### src/rtl/tx_mem_stream_reader.sv
// Streams a block of words out of the TX memory read port in address order,
// hiding the 1-cycle read latency behind a 2-entry output FIFO.
module tx_mem_stream_reader #(
  parameter int DATA_WIDTH = 32,
  parameter int ADDR_WIDTH = 4
) (
  input  logic                  clk,
  input  logic                  reset,
  input  logic                  start,
  input  logic [ADDR_WIDTH-1:0] start_addr,
  input  logic [ADDR_WIDTH:0]   word_count,
  input  logic                  abort,
  output logic [ADDR_WIDTH-1:0] mem_addr,
  output logic                  mem_wr,
  output logic                  mem_rd_en,
  input  logic [DATA_WIDTH-1:0] mem_rdata,
  output logic [DATA_WIDTH-1:0] m_data,
  output logic                  m_valid,
  input  logic                  m_ready,
  output logic                  busy,
  output logic                  done
);

  typedef enum logic [1:0] {IDLE, RUN, DRAIN, DONE} state_t;

  localparam logic [ADDR_WIDTH:0] LAST_WORD = 1;

  state_t                state, state_next;
  logic [ADDR_WIDTH-1:0] addr_q;
  logic [ADDR_WIDTH:0]   remaining;
  logic                  inflight;
  logic [DATA_WIDTH-1:0] fifo_mem [2];
  logic                  wr_ptr, rd_ptr;
  logic [1:0]            fifo_count;
  logic [1:0]            occupancy;

  logic accept_start, abort_hit, pop, push, issue;

  assign accept_start = start && !abort && (state == IDLE || state == DONE);
  assign abort_hit    = abort && (state != IDLE);
  assign pop          = (fifo_count != 2'd0) && m_ready;
  assign push         = inflight;
  // Words in the FIFO plus the one in flight must never exceed the FIFO depth.
  assign occupancy    = fifo_count + {1'b0, inflight};
  assign issue        = (state == RUN) && !abort && (remaining != '0) &&
                        ((occupancy < 2'd2) || (occupancy == 2'd2 && pop));

  // NOTE: sequential state uses non-blocking assignments so every register
  // samples the pre-edge values; blocking here would create ordering races.
  always_ff @(posedge clk) begin
    if (reset) state <= IDLE;
    else       state <= state_next;
  end

  // A zero-length block spends one cycle in DRAIN so done lands two cycles after start.
  always_comb begin
    state_next = state;
    case (state)
      IDLE:  if (accept_start) state_next = (word_count == '0) ? DRAIN : RUN;
      RUN:   if (issue && remaining == LAST_WORD) state_next = DRAIN;
      DRAIN: if (!inflight && (fifo_count == 2'd0 || (fifo_count == 2'd1 && pop)))
               state_next = DONE;
      DONE:  state_next = accept_start ? ((word_count == '0) ? DRAIN : RUN) : IDLE;
      default: state_next = IDLE;
    endcase
    if (abort_hit) state_next = IDLE;
  end

  always_ff @(posedge clk) begin
    if (reset) begin
      addr_q    <= '0;
      remaining <= '0;
      inflight  <= 1'b0;
    end else begin
      if (accept_start) begin
        addr_q    <= start_addr;
        remaining <= word_count;
      end else if (issue) begin
        addr_q    <= addr_q + 1'b1;
        remaining <= remaining - 1'b1;
      end
      inflight <= issue;
    end
  end

  // NOTE: the two FIFO entries are reset because the head is visible on
  // m_data and must read 0 out of reset; larger RAMs would not be reset.
  always_ff @(posedge clk) begin
    if (reset || abort_hit) begin
      for (int i = 0; i < 2; i++) fifo_mem[i] <= '0;
      wr_ptr     <= 1'b0;
      rd_ptr     <= 1'b0;
      fifo_count <= 2'd0;
    end else begin
      if (push) begin
        fifo_mem[wr_ptr] <= mem_rdata;
        wr_ptr           <= ~wr_ptr;
      end
      if (pop) rd_ptr <= ~rd_ptr;
      fifo_count <= fifo_count + {1'b0, push} - {1'b0, pop};
    end
  end

  always_comb begin
    mem_wr    = 1'b0;
    mem_rd_en = issue;
    mem_addr  = addr_q;
    m_valid   = (fifo_count != 2'd0);
    m_data    = fifo_mem[rd_ptr];
    busy      = (state == RUN) || (state == DRAIN);
    done      = (state == DONE);
  end

endmodule

### config.mk
export PLATFORM = ihp-sg13g2
export DESIGN_NAME = tx_mem_stream_reader
export DESIGN_NICKNAME = d
export VERILOG_FILES = /design/src/rtl/tx_mem_stream_reader.sv
export SDC_FILE = /design/constraint.sdc
export NUM_CORES = 1
export LEC_CHECK = 0
export ABC_AREA = 1
export BUFFER_PORTS_ARGS = -buffer_cell sg13g2_buf_2
export CORE_UTILIZATION = 45
export DETAILED_ROUTE_END_ITERATION = 8
export GPL_TIMING_DRIVEN = 0
export PLACE_DENSITY = 0.69
export REMOVE_ABC_BUFFERS = 1
export SYNTH_ARGS = -nofsm -noshare
export SYNTH_HDL_FRONTEND = slang
export SYNTH_SLANG_ARGS = --single-unit
### constraint.sdc
create_clock -name clk -period 1.22 [get_ports clk]
set_input_delay 0.122 -clock clk [delete_from_list [all_inputs] [get_ports clk]]
set_output_delay 0.122 -clock clk [all_outputs]
set_load 0.01 [all_outputs]
==> results.sh, run 1 <==
export IMPL_diodes=0
export IMPL_grt_ovfl_total=0
export IMPL_slew_headroom_pct=90.9
export IMPL_yosysTopAreaCellShare_pct=55.9
export IMPL_max_freq_mhz=850
export IMPL_wire_per_inst_um=21.0
export IMPL_rsz0062_at_grt="yes"
export IMPL_fillers=758
export IMPL_p_seq_share_pct=56.4
export IMPL_hold_violations=0
export IMPL_synth_top_area_cell="dfrbpq_1"
export IMPL_switching_share_pct=21.0
export IMPL_p_clk_share_pct=25.0
export IMPL_nNetsFinal=716
export IMPL_hold_path_class="input pin to flip-flop"
export IMPL_drv_fanout=1
export IMPL_ys_types=31
export IMPL_synth_seq_cells=81
export IMPL_layout_commonest_cell="buf_2"
export IMPL_yosysSeqAreaShare_pct=55.9
export IMPL_critical_path_max_stage_delay_ns=0.37
export IMPL_drt_wl_total_um=14400
export IMPL_drt_initial_drc_count=133
export IMPL_rows=32
export IMPL_violations="max-fanout violations"
export IMPL_crit_arrival_ns=1.39
export IMPL_io_buffers=85
export IMPL_final_util_pct=66.4
export IMPL_path_cells="inv_2 -> nor2_2 -> nand2_2 -> nor2_2 -> nand2_2 -> buf_1 -> nor2_1 -> dlygate4sd3_1"
export IMPL_die_w_um=161
export IMPL_synthTopCellsByArea="dfrbpq_1 56%, o21ai_1 10%, mux2_1 8.2%"
export IMPL_clkSlewWorstSetupHoldPaths_ns=0.03
export IMPL_status="finished with violations"
export IMPL_yosysWarningCount=1
export IMPL_p_sw_uw=1460
export IMPL_worst_setup_path_start_kind="flip-flop"
export IMPL_worst_clock_skew_ns=0.00353
export IMPL_internal_power_uw=5520
export IMPL_gp_congestion=0.533
export IMPL_layout_min_cycle_time_ns=1.18
export IMPL_cts_root_buffer="buf_4"
export IMPL_cp_required_ns=1.43
export IMPL_maxCapViolations=0
export IMPL_drv_slew=0
export IMPL_syn_to_final_growth_pct=41.6
export IMPL_dr_pass1_iters=4
export IMPL_cts_sinks=81
export IMPL_grt_pass1_vias=3588
export IMPL_synth_cells=418
export IMPL_max_slew_worst_pin_slew_ns=0.228
export IMPL_vdd_drop_max_mv=17.3
export IMPL_drc_errors=0
export IMPL_holdWs_ns=0.0186
export IMPL_path_max_fanout=4
export IMPL_die_h_um=161
export IMPL_syn_area_um2=7100
export IMPL_pin_count=87
export IMPL_dieArea_um2=25800
export IMPL_post_dp_hpwl_um=10300
export IMPL_layout_drive_gt1_share_pct=24.3
export IMPL_critPathKind="flip-flop to flip-flop"
export IMPL_grt_pass1_wl_um=22200
export IMPL_taps=0
export IMPL_num_vias=3409
export IMPL_p_comb_share_pct=18.6
export IMPL_synth_avg_cell_area_um2=17.0
export IMPL_start_util_pct=46.9
export IMPL_powerDensity_nw_per_um2=694
export IMPL_setup_viol=0
export IMPL_cts_path_max_buffers=2
export IMPL_cts_buffers=17
export IMPL_cts_tree="done"
export IMPL_worstSetupEndpointType="flip-flop"
export IMPL_leakage_uw=0.388
export IMPL_clk_latency_ns=0.33
export IMPL_grt_usage_pct=7.39
export IMPL_place_area_um2=8460
export IMPL_via_per_inst=4.99
export IMPL_antenna_found_initial=0
export IMPL_final_cell_mix="87 x buf_2, 81 x tiehi, 78 x o21ai_1, 74 x nand2_1, 74 x dfrbpq_1"
export IMPL_period_share_pct=96.5
export IMPL_ant_nets=0
export IMPL_h_tree_depth=4
export IMPL_grt_max_degree=17
export IMPL_crit_path_top_delay_cell="dlygate4sd3_1"
export IMPL_final_cell_area_um2=10100
export IMPL_core_area_um2=15200
==> final cells by class <==
type	count	area, um2	share of cell area, %
clock inverter	15	81.6	0.812
clock buffer	17	392	3.90
timing repair buffer	174	2080	20.7
tie	82	595	5.92
sequential	81	3980	39.6
inverter	48	281	2.80
multi-input combinational	266	2640	26.3
==> per-stage QoR <==
step,instances,setup TNS (ns),worst slack [ns],power [uW]
floorplan,477,0,0.0388,4550
global placement,562,-33.18,-0.443,4840
detailed placement,595,-22.27,-0.545,4920
CTS,669,0,0.00163,6860
global route,683,-0.0611,-0.0156,7250
finish,683,0,0.0430,6980
==> power groups by stage <==
stage | clock [uW] | sequential [uW] | combinational [uW]
after floorplan | 0 | 3960 | 598
after global placement | 0 | 3980 | 865
after detailed placement | 0 | 3950 | 966
after CTS | 1780 | 3920 | 1160
after global routing | 1890 | 3950 | 1420
final | 1750 | 3930 | 1300
==> metal layers <==
metal,global-route usage (%),routed length (um)
Metal5,0,0
Metal3,12.6,6440
Metal2,17.5,7730
Metal4,0,180
==> kinds of logic after synthesis <==
logic type,after synthesis,synth area share [%]
DFF,81,55.9
and+or+nand+nor,128,14.4
buffers and inverters,69,7.18
muxes,32,8.18
AOI/OAI and AO/OA,103,13.5
other,2,0.204
xor gates and xnor gates,3,0.613
==> worst paths after layout <==
| kind | start | to | slack [ns] | cells after the start |
|---|---|---|---|---|
| setup / recovery | state[0] | inflight | 0.04 | 8 |
| hold / removal | m_ready | fifo_count[1] | 0.02 | 3 |
| setup reg to reg | state[0] | inflight | 0.04 | 8 |
| hold reg to reg | fifo_mem[0][18] | fifo_mem[0][18] | 0.29 | 2 |
==> Yosys cell counts <==
master	count
a21o_1	1
a21oi_1	19
a21oi_2	3
a22oi_1	2
buf_1	10
buf_16	1
buf_2	7
buf_4	2
buf_8	1
dfrbpq_1	81
inv_1	44
inv_2	2
inv_4	2
mux2_1	32
nand2_1	80
nand2_2	7
nand2b_1	3
nand3_1	6
nand3b_1	3
nand4_1	1
nor2_1	18
nor2_2	5
nor2b_1	1
nor2b_2	2
nor3_1	1
o21ai_1	78
or2_1	1
tiehi	1
tielo	1
xnor2_1	2
xor2_1	1
==> timing repair <==
action | in CTS | in global routing
hold buffers | 39 | 0
endpoints found under the setup margin | 97 | 75
hold endpoints to repair | 68 | 0
pin swaps | 2 | 7
setup buffers | 9 | 14
resized for setup | 46 | 29
==> sequential cells by signal (all words and copies together), names as in the netlist, named ones only <==
signal and count:
fifo_mem 64, state 2, mem_addr 4, fifo_count 2, inflight 1, rd_ptr 1
remaining 5, wr_ptr 1
==> worst max-delay path: cells and delay by family (launching register included) <==
family	cells	cell delay, ns
buf+inv	3	0.49
flops	1	0.20
simple gates	5	0.38
No activity file was read; power rests on OpenSTA's default activity.
==> inputs of run 2 (changes only) <==
CELL_PAD_IN_SITES_DETAIL_PLACEMENT = 0   (was not set)
CELL_PAD_IN_SITES_GLOBAL_PLACEMENT = 1   (was not set)
CORE_UTILIZATION = 44   (was 45)
CTS_CLUSTER_DIAMETER = 120   (was not set)
PLACE_DENSITY = not set   (was 0.69)
PLACE_DENSITY_LB_ADDON = 0.1   (was not set)
==> run 2 against run 1 <==
  * The run still ends with max-fanout violations unresolved
  * Register-to-register slack improved by 0.05 ns
  * Hold slack better by 0.015 ns
  * Critical path type is now flip-flop to primary output
  * Power shrank 0.20%
  * Maximum frequency grew 3.3%
  * Design area rose by 1.4%
  * Via count increased by 0.21%
  * Final cell count rose by 1.8%
  * Non-clock buffer count increased by 12
  * Largest power group unchanged
==> results.sh, run 2 (synthesis gave the netlist of run 1 again) <==
export IMPL_leakage_uw=0.417
export IMPL_place_ws_ns=-0.589
export IMPL_wire_per_inst_um=20.6
export IMPL_maxCapViolations=0
export IMPL_rows=33
export IMPL_max_slew_worst_pin_slew_ns=0.190
export IMPL_multi_input_area_um2=2630
export IMPL_dr_pass1_iters=4
export IMPL_cts_root_buffer="buf_4"
export IMPL_grt_usage_pct=7.48
export IMPL_diodes=0
export IMPL_drv_fanout=1
export IMPL_clkSlewWorstSetupHoldPaths_ns=0.04
export IMPL_vdd_drop_max_mv=11.9
export IMPL_taps=0
export IMPL_p_comb_share_pct=18.2
export IMPL_start_util_pct=44.9
export IMPL_cts_tree="done"
export IMPL_nNetsFinal=728
export IMPL_drv_slew=0
export IMPL_crit_arrival_ns=1.02
export IMPL_powerDensity_nw_per_um2=683
export IMPL_seq_area_um2=3980
export IMPL_setup_tns_final_ns=0
export IMPL_path_max_fanout=7
export IMPL_ant_nets=0
export IMPL_setup_viol=0
export IMPL_final_cell_mix="94 x buf_2, 81 x tiehi, 78 x o21ai_1, 76 x nand2_1, 74 x dfrbpq_1"
export IMPL_clk_latency_ns=0.33
export IMPL_period_share_pct=93.4
export IMPL_grt_pass1_wl_um=22600
export IMPL_h_tree_depth=4
export IMPL_worstSetupEndpointType="primary output"
export IMPL_post_route_worst_setup_slack_ns=0.0808
export IMPL_core_area_um2=15800
export IMPL_hold_violations=0
export IMPL_largest_reg_flops=64
export IMPL_gp_congestion=0.511
export IMPL_switching_share_pct=21.0
export IMPL_worst_clock_skew_ns=0.00836
export IMPL_die_h_um=162
export IMPL_grt_pass1_vias=3650
export IMPL_cts_buffers=17
export IMPL_antenna_found_initial=0
export IMPL_drt_initial_drc_count=146
export IMPL_drc_errors=0
export IMPL_max_freq_mhz=878
export IMPL_pin_count=87
export IMPL_cts_path_max_buffers=2
export IMPL_critPathKind="flip-flop to primary output"
export IMPL_hold_path_class="input pin to flip-flop"
export IMPL_via_per_inst=4.92
export IMPL_num_vias=3416
export IMPL_layout_commonest_cell="buf_2"
export IMPL_io_buffers=85
export IMPL_largest_register="fifo_mem"
export IMPL_violations="max-fanout violations"
export IMPL_p_clk_share_pct=25.3
export IMPL_placed_cells=595
export IMPL_layout_drive_gt1_share_pct=24.2
export IMPL_dieArea_um2=26300
export IMPL_slew_headroom_pct=92.4
export IMPL_grt_max_degree=17
export IMPL_die_w_um=162
export IMPL_internal_power_uw=5500
export IMPL_worst_setup_path_start_kind="flip-flop"
export IMPL_fillers=830
export IMPL_finalNonFillerCells=695
export IMPL_cts_sinks=81
export IMPL_final_cell_area_um2=10200
export IMPL_syn_to_final_growth_pct=43.6
export IMPL_status="finished with violations"
export IMPL_post_dp_hpwl_um=10200
export IMPL_p_seq_share_pct=56.5
export IMPL_place_area_um2=8460
export IMPL_layout_min_cycle_time_ns=1.14
export IMPL_grt_ovfl_total=0
export IMPL_rsz0062_at_grt="yes"
export IMPL_p_sw_uw=1460
export IMPL_cp_required_ns=1.10
export IMPL_drt_wl_total_um=14300
## run 2: path summary, 6_finish.rpt
| check | slack (ns) | end | cells after the start | start |
|---|---|---|---|---|
| setup / recovery | 0.08 | m_data[1] | 3 | flip-flop |
| hold / removal | 0.03 | remaining[4] | 3 | word_count[4] |
| setup reg to reg | 0.09 | fifo_mem[1][23] | 8 | state[0] |
| hold reg to reg | 0.29 | fifo_mem[0][26] | 2 | fifo_mem[0][26] |
## run 2: cell type report
type                    instances  area share [%]
repair buffers                186            22.0
flip-flops and latches         81            39.0
clock inverters                15           0.801
inverters                      48            2.74
tie cells                      82            5.84
multi-input cells             266            25.8
clock buffers                  17            3.84
## run 2: per-stage QoR
| step | hold WS [ns] | utilization, % | power, uW |
|---|---|---|---|
| floorplan | 0.175 | - | 4550 |
| global placement | 0.277 | 52.0 | 4860 |
| detailed placement | 0.281 | 53.5 | 4920 |
| CTS | 0.00222 | 61.8 | 6850 |
| global route | 0.0174 | 64.5 | 7270 |
| finish | 0.0339 | 64.5 | 6970 |
## run 2: critical path: stages (launching register included)
cell,delay (ns)
dfrbpq_2,0.23
buf_2,0.17
mux2_1,0.20
buf_2,0.09
## run 2: metal layers
layer | vias to the layer above | track usage (%) | wire length (um)
Metal5 | - | 0 | 0
Metal4 | 0 | 0 | 134
Metal3 | 22 | 12.0 | 6110
Metal2 | 1509 | 18.6 | 8090
Metal1 | 1885 | - | -
## run 2: power by group through the flow
stage                     combinational, uW  clock (uW)  sequential [uW]
after global placement                  880           0             3980
after global routing                   1410        1910             3940
after CTS                              1130        1800             3920
after floorplan                         598           0             3960
final                                  1270        1760             3930
after detailed placement                964           0             3950
## run 2: timing repair
action / in CTS / in global routing
setup buffers: 9 / 24
endpoints found under the hold margin: 69 / 3
setup endpoints to repair: 101 / 70
gates resized for setup: 43 / 34
pin swaps: 3 / 12
hold buffers: 40 / 2
==> inputs of run 3 (changes only) <==
--- a/config.mk
+++ b/config.mk
@@ -11,2 +11,3 @@
 export CELL_PAD_IN_SITES_GLOBAL_PLACEMENT = 1
+export CORE_MARGIN = 20
 export CORE_UTILIZATION = 44
@@ -15,2 +16,3 @@
 export GPL_TIMING_DRIVEN = 0
+export HOLD_SLACK_MARGIN = 0.05
 export PLACE_DENSITY_LB_ADDON = 0.1
==> constraint.sdc (replaced) <==
create_clock -name clk -period 1.22 [get_ports clk]
set_input_delay 0 -clock clk [delete_from_list [all_inputs] [get_ports clk]]
set_output_delay 0 -clock clk [all_outputs]
set_load 0.01 [all_outputs]
==> run 3 against run 2 <==
  * The run still ends with max-fanout violations unresolved
  * Count of clock-buffer cells in the layout stayed put
  * Combinational power down 6%
  * Via count is 0.53% lower
  * Sequential power barely moved
  * Design area decreased by 2.1%
  * Worst setup slack lost 0.021 ns
  * Hold slack better by 0.16 ns
  * Critical path depth grew 7
  * Final cell count shrank 1.3%
  * Utilization grew 0.62 points
  * Routed wire length rose by 2.7%
  * Global-route usage shrank 0.31 points
  * Critical endpoint is now fifo_mem[0][5]
  * Largest power group unchanged
==> results.sh, run 3 (synthesis gave the netlist of run 1 again) <==
export IMPL_layout_min_cycle_time_ns=1.16
export IMPL_place_ws_ns=-0.501
export IMPL_crit_start="reset"
export IMPL_clk_latency_ns=0.34
export IMPL_h_tree_depth=4
export IMPL_max_slew_worst_pin_slew_ns=0.218
export IMPL_internal_power_uw=5440
export IMPL_leakage_uw=0.400
export IMPL_r2r_start="state[0]"
export IMPL_drt_initial_drc_count=122
export IMPL_cts_root_buffer="buf_4"
export IMPL_start_util_pct=46.3
export IMPL_dr_pass1_iters=4
export IMPL_p_seq_share_pct=57.1
export IMPL_place_area_um2=8460
export IMPL_largest_register="fifo_mem"
export IMPL_io_buffers=85
export IMPL_period_share_pct=95.1
export IMPL_cts_tree="done"
export IMPL_layout_commonest_cell="buf_2"
export IMPL_p_sw_uw=1430
export IMPL_crit_path_top_delay_cell="dlygate4sd3_1"
export IMPL_min_to="mem_addr[3]"
export IMPL_path_cells="dlygate4sd3_1 -> buf_2 -> inv_4 -> buf_1 -> o21ai_1 -> buf_4 -> nor2b_2 -> nand2_2 -> buf_1 -> o21ai_1"
export IMPL_die_h_um=167
export IMPL_violations="max-fanout violations"
export IMPL_drv_slew=0
export IMPL_drv_fanout=1
export IMPL_grt_pass1_wl_um=23000
export IMPL_maxCapViolations=0
export IMPL_cts_buffers=17
export IMPL_final_cell_area_um2=9980
export IMPL_p_comb_share_pct=17.4
export IMPL_powerDensity_nw_per_um2=688
export IMPL_core_area_um2=15300
export IMPL_nNetsFinal=719
export IMPL_largest_reg_flops=64
export IMPL_timing_rr_end="remaining[1]"
export IMPL_die_w_um=167
export IMPL_worstSetupEndpointType="flip-flop"
export IMPL_vdd_drop_max_mv=29.8
export IMPL_min_from="reset"
export IMPL_rows=32
export IMPL_p_clk_share_pct=25.5
export IMPL_drc_errors=0
export IMPL_hold_violations=0
export IMPL_path_max_fanout=8
export IMPL_switching_share_pct=20.8
export IMPL_critical_path_max_stage_delay_ns=0.36
export IMPL_ant_nets=0
export IMPL_fillers=792
export IMPL_grt_max_degree=17
export IMPL_dieArea_um2=27900
export IMPL_clkSlewWorstSetupHoldPaths_ns=0.04
export IMPL_grt_usage_pct=7.17
export IMPL_via_per_inst=4.95
export IMPL_syn_to_final_growth_pct=40.6
export IMPL_hold_depth=3
export IMPL_post_route_worst_setup_slack_ns=0.0601
export IMPL_gp_congestion=0.508
export IMPL_worst_clock_skew_ns=0.0106
export IMPL_cp_required_ns=1.42
export IMPL_rsz0062_at_grt="yes"
export IMPL_grt_ovfl_total=0
export IMPL_cts_path_max_buffers=2
export IMPL_pin_count=87
export IMPL_wire_per_inst_um=21.4
export IMPL_grt_pass1_vias=3616
export IMPL_hold_path_class="input pin to flip-flop"
export IMPL_layout_drive_gt1_share_pct=22.4
export IMPL_crit_arrival_ns=1.36
export IMPL_post_dp_hpwl_um=10700
export IMPL_critPathKind="input pin to flip-flop"
export IMPL_final_cell_mix="95 x buf_2, 81 x tiehi, 80 x nand2_1, 78 x o21ai_1, 76 x dfrbpq_1"
export IMPL_drt_wl_total_um=14700
export IMPL_num_vias=3398
export IMPL_ff2ff_setup_slack_ns=0.07
export IMPL_status="finished with violations"
export IMPL_taps=0
export IMPL_setup_viol=0
export IMPL_reg2reg_depth=12
export IMPL_max_freq_mhz=862
export IMPL_diodes=0
export IMPL_worst_setup_path_start_kind="input pin"
export IMPL_slew_headroom_pct=91.3
export IMPL_antenna_found_initial=0
export IMPL_cts_sinks=81
run 3: changes by cell type in the layout (fill, tap and decap cells not counted), sizes merged:
cell         previous run  this run
buf                   162       148
dlygate4sd3            41        46
run 3: metrics by stage:
stage / setup TNS, ns / utilization, % / hold WS, ns / instances / total power (uW)
final: 0 / 65.1 / 0.195 / 686 / 6870
after global routing: -0.193 / 65.1 / 0.172 / 686 / 7150
after CTS: 0 / 64.2 / 0.175 / 678 / 6830
after detailed placement: -20.04 / 55.2 / 0.169 / 595 / 4920
after global placement: -31.70 / 53.6 / 0.161 / 562 / 4860
after floorplan: 0 / - / 0.0527 / 477 / 4550
run 3: worst max-delay path: cells and delay by family:
family | cells | cell delay, ns
AOI/OAI and AO/OA | 2 | 0.21
and+or+nand+nor | 2 | 0.20
buffers and inverters | 6 | 0.95
run 3: final cells by class:
cell class / count / area, um2 / area share (%)
clock inverters: 15 / 81.6 / 0.818
tie cells: 82 / 595 / 5.96
clock buffers: 17 / 392 / 3.93
inverters: 48 / 276 / 2.76
repair buffers: 177 / 2050 / 20.6
flip-flops and latches: 81 / 3980 / 39.8
multi-input cells: 266 / 2610 / 26.1
run 3: power by group through the flow:
stage               Clock (uW)  Sequential [uW]  Combinational [uW]
floorplan                    0             3960                 598
global placement             0             3980                 878
detailed placement           0             3950                 966
CTS                       1780             3920                1130
global route              1890             3940                1320
finish                    1750             3920                1200
run 3: how the worst max path moves through the flow:
stage | cells after the start | endpoint
2_1_floorplan | 5 | fifo_mem[0][0]
3_3_place_gp | 5 | fifo_mem[1][10]
3_5_place_dp | 9 | fifo_mem[1][16]
4_1_cts | 8 | fifo_mem[1][9]
5_1_grt | 7 | fifo_mem[0][5]
6_report | 10 | fifo_mem[0][5]
run 3: routing by layer:
| layer | vias to the layer above | GRT usage (%) | wire length, um |
|---|---|---|---|
| Metal4 | 0 | 0 | 115 |
| Metal2 | 1496 | 18.3 | 8380 |
| Metal3 | 24 | 11.2 | 6210 |
| Metal1 | 1878 | - | - |
| Metal5 | - | 0 | 0 |
run 3: repair_timing:
item                                    4_1_cts  5_1_grt
resized for setup                            33       19
setup buffers                                10       10
endpoints found under the hold margin        80        0
cloned                                        0        0
pin swaps                                     2        8
endpoints found under the setup margin      104       84
hold buffers                                 46        0
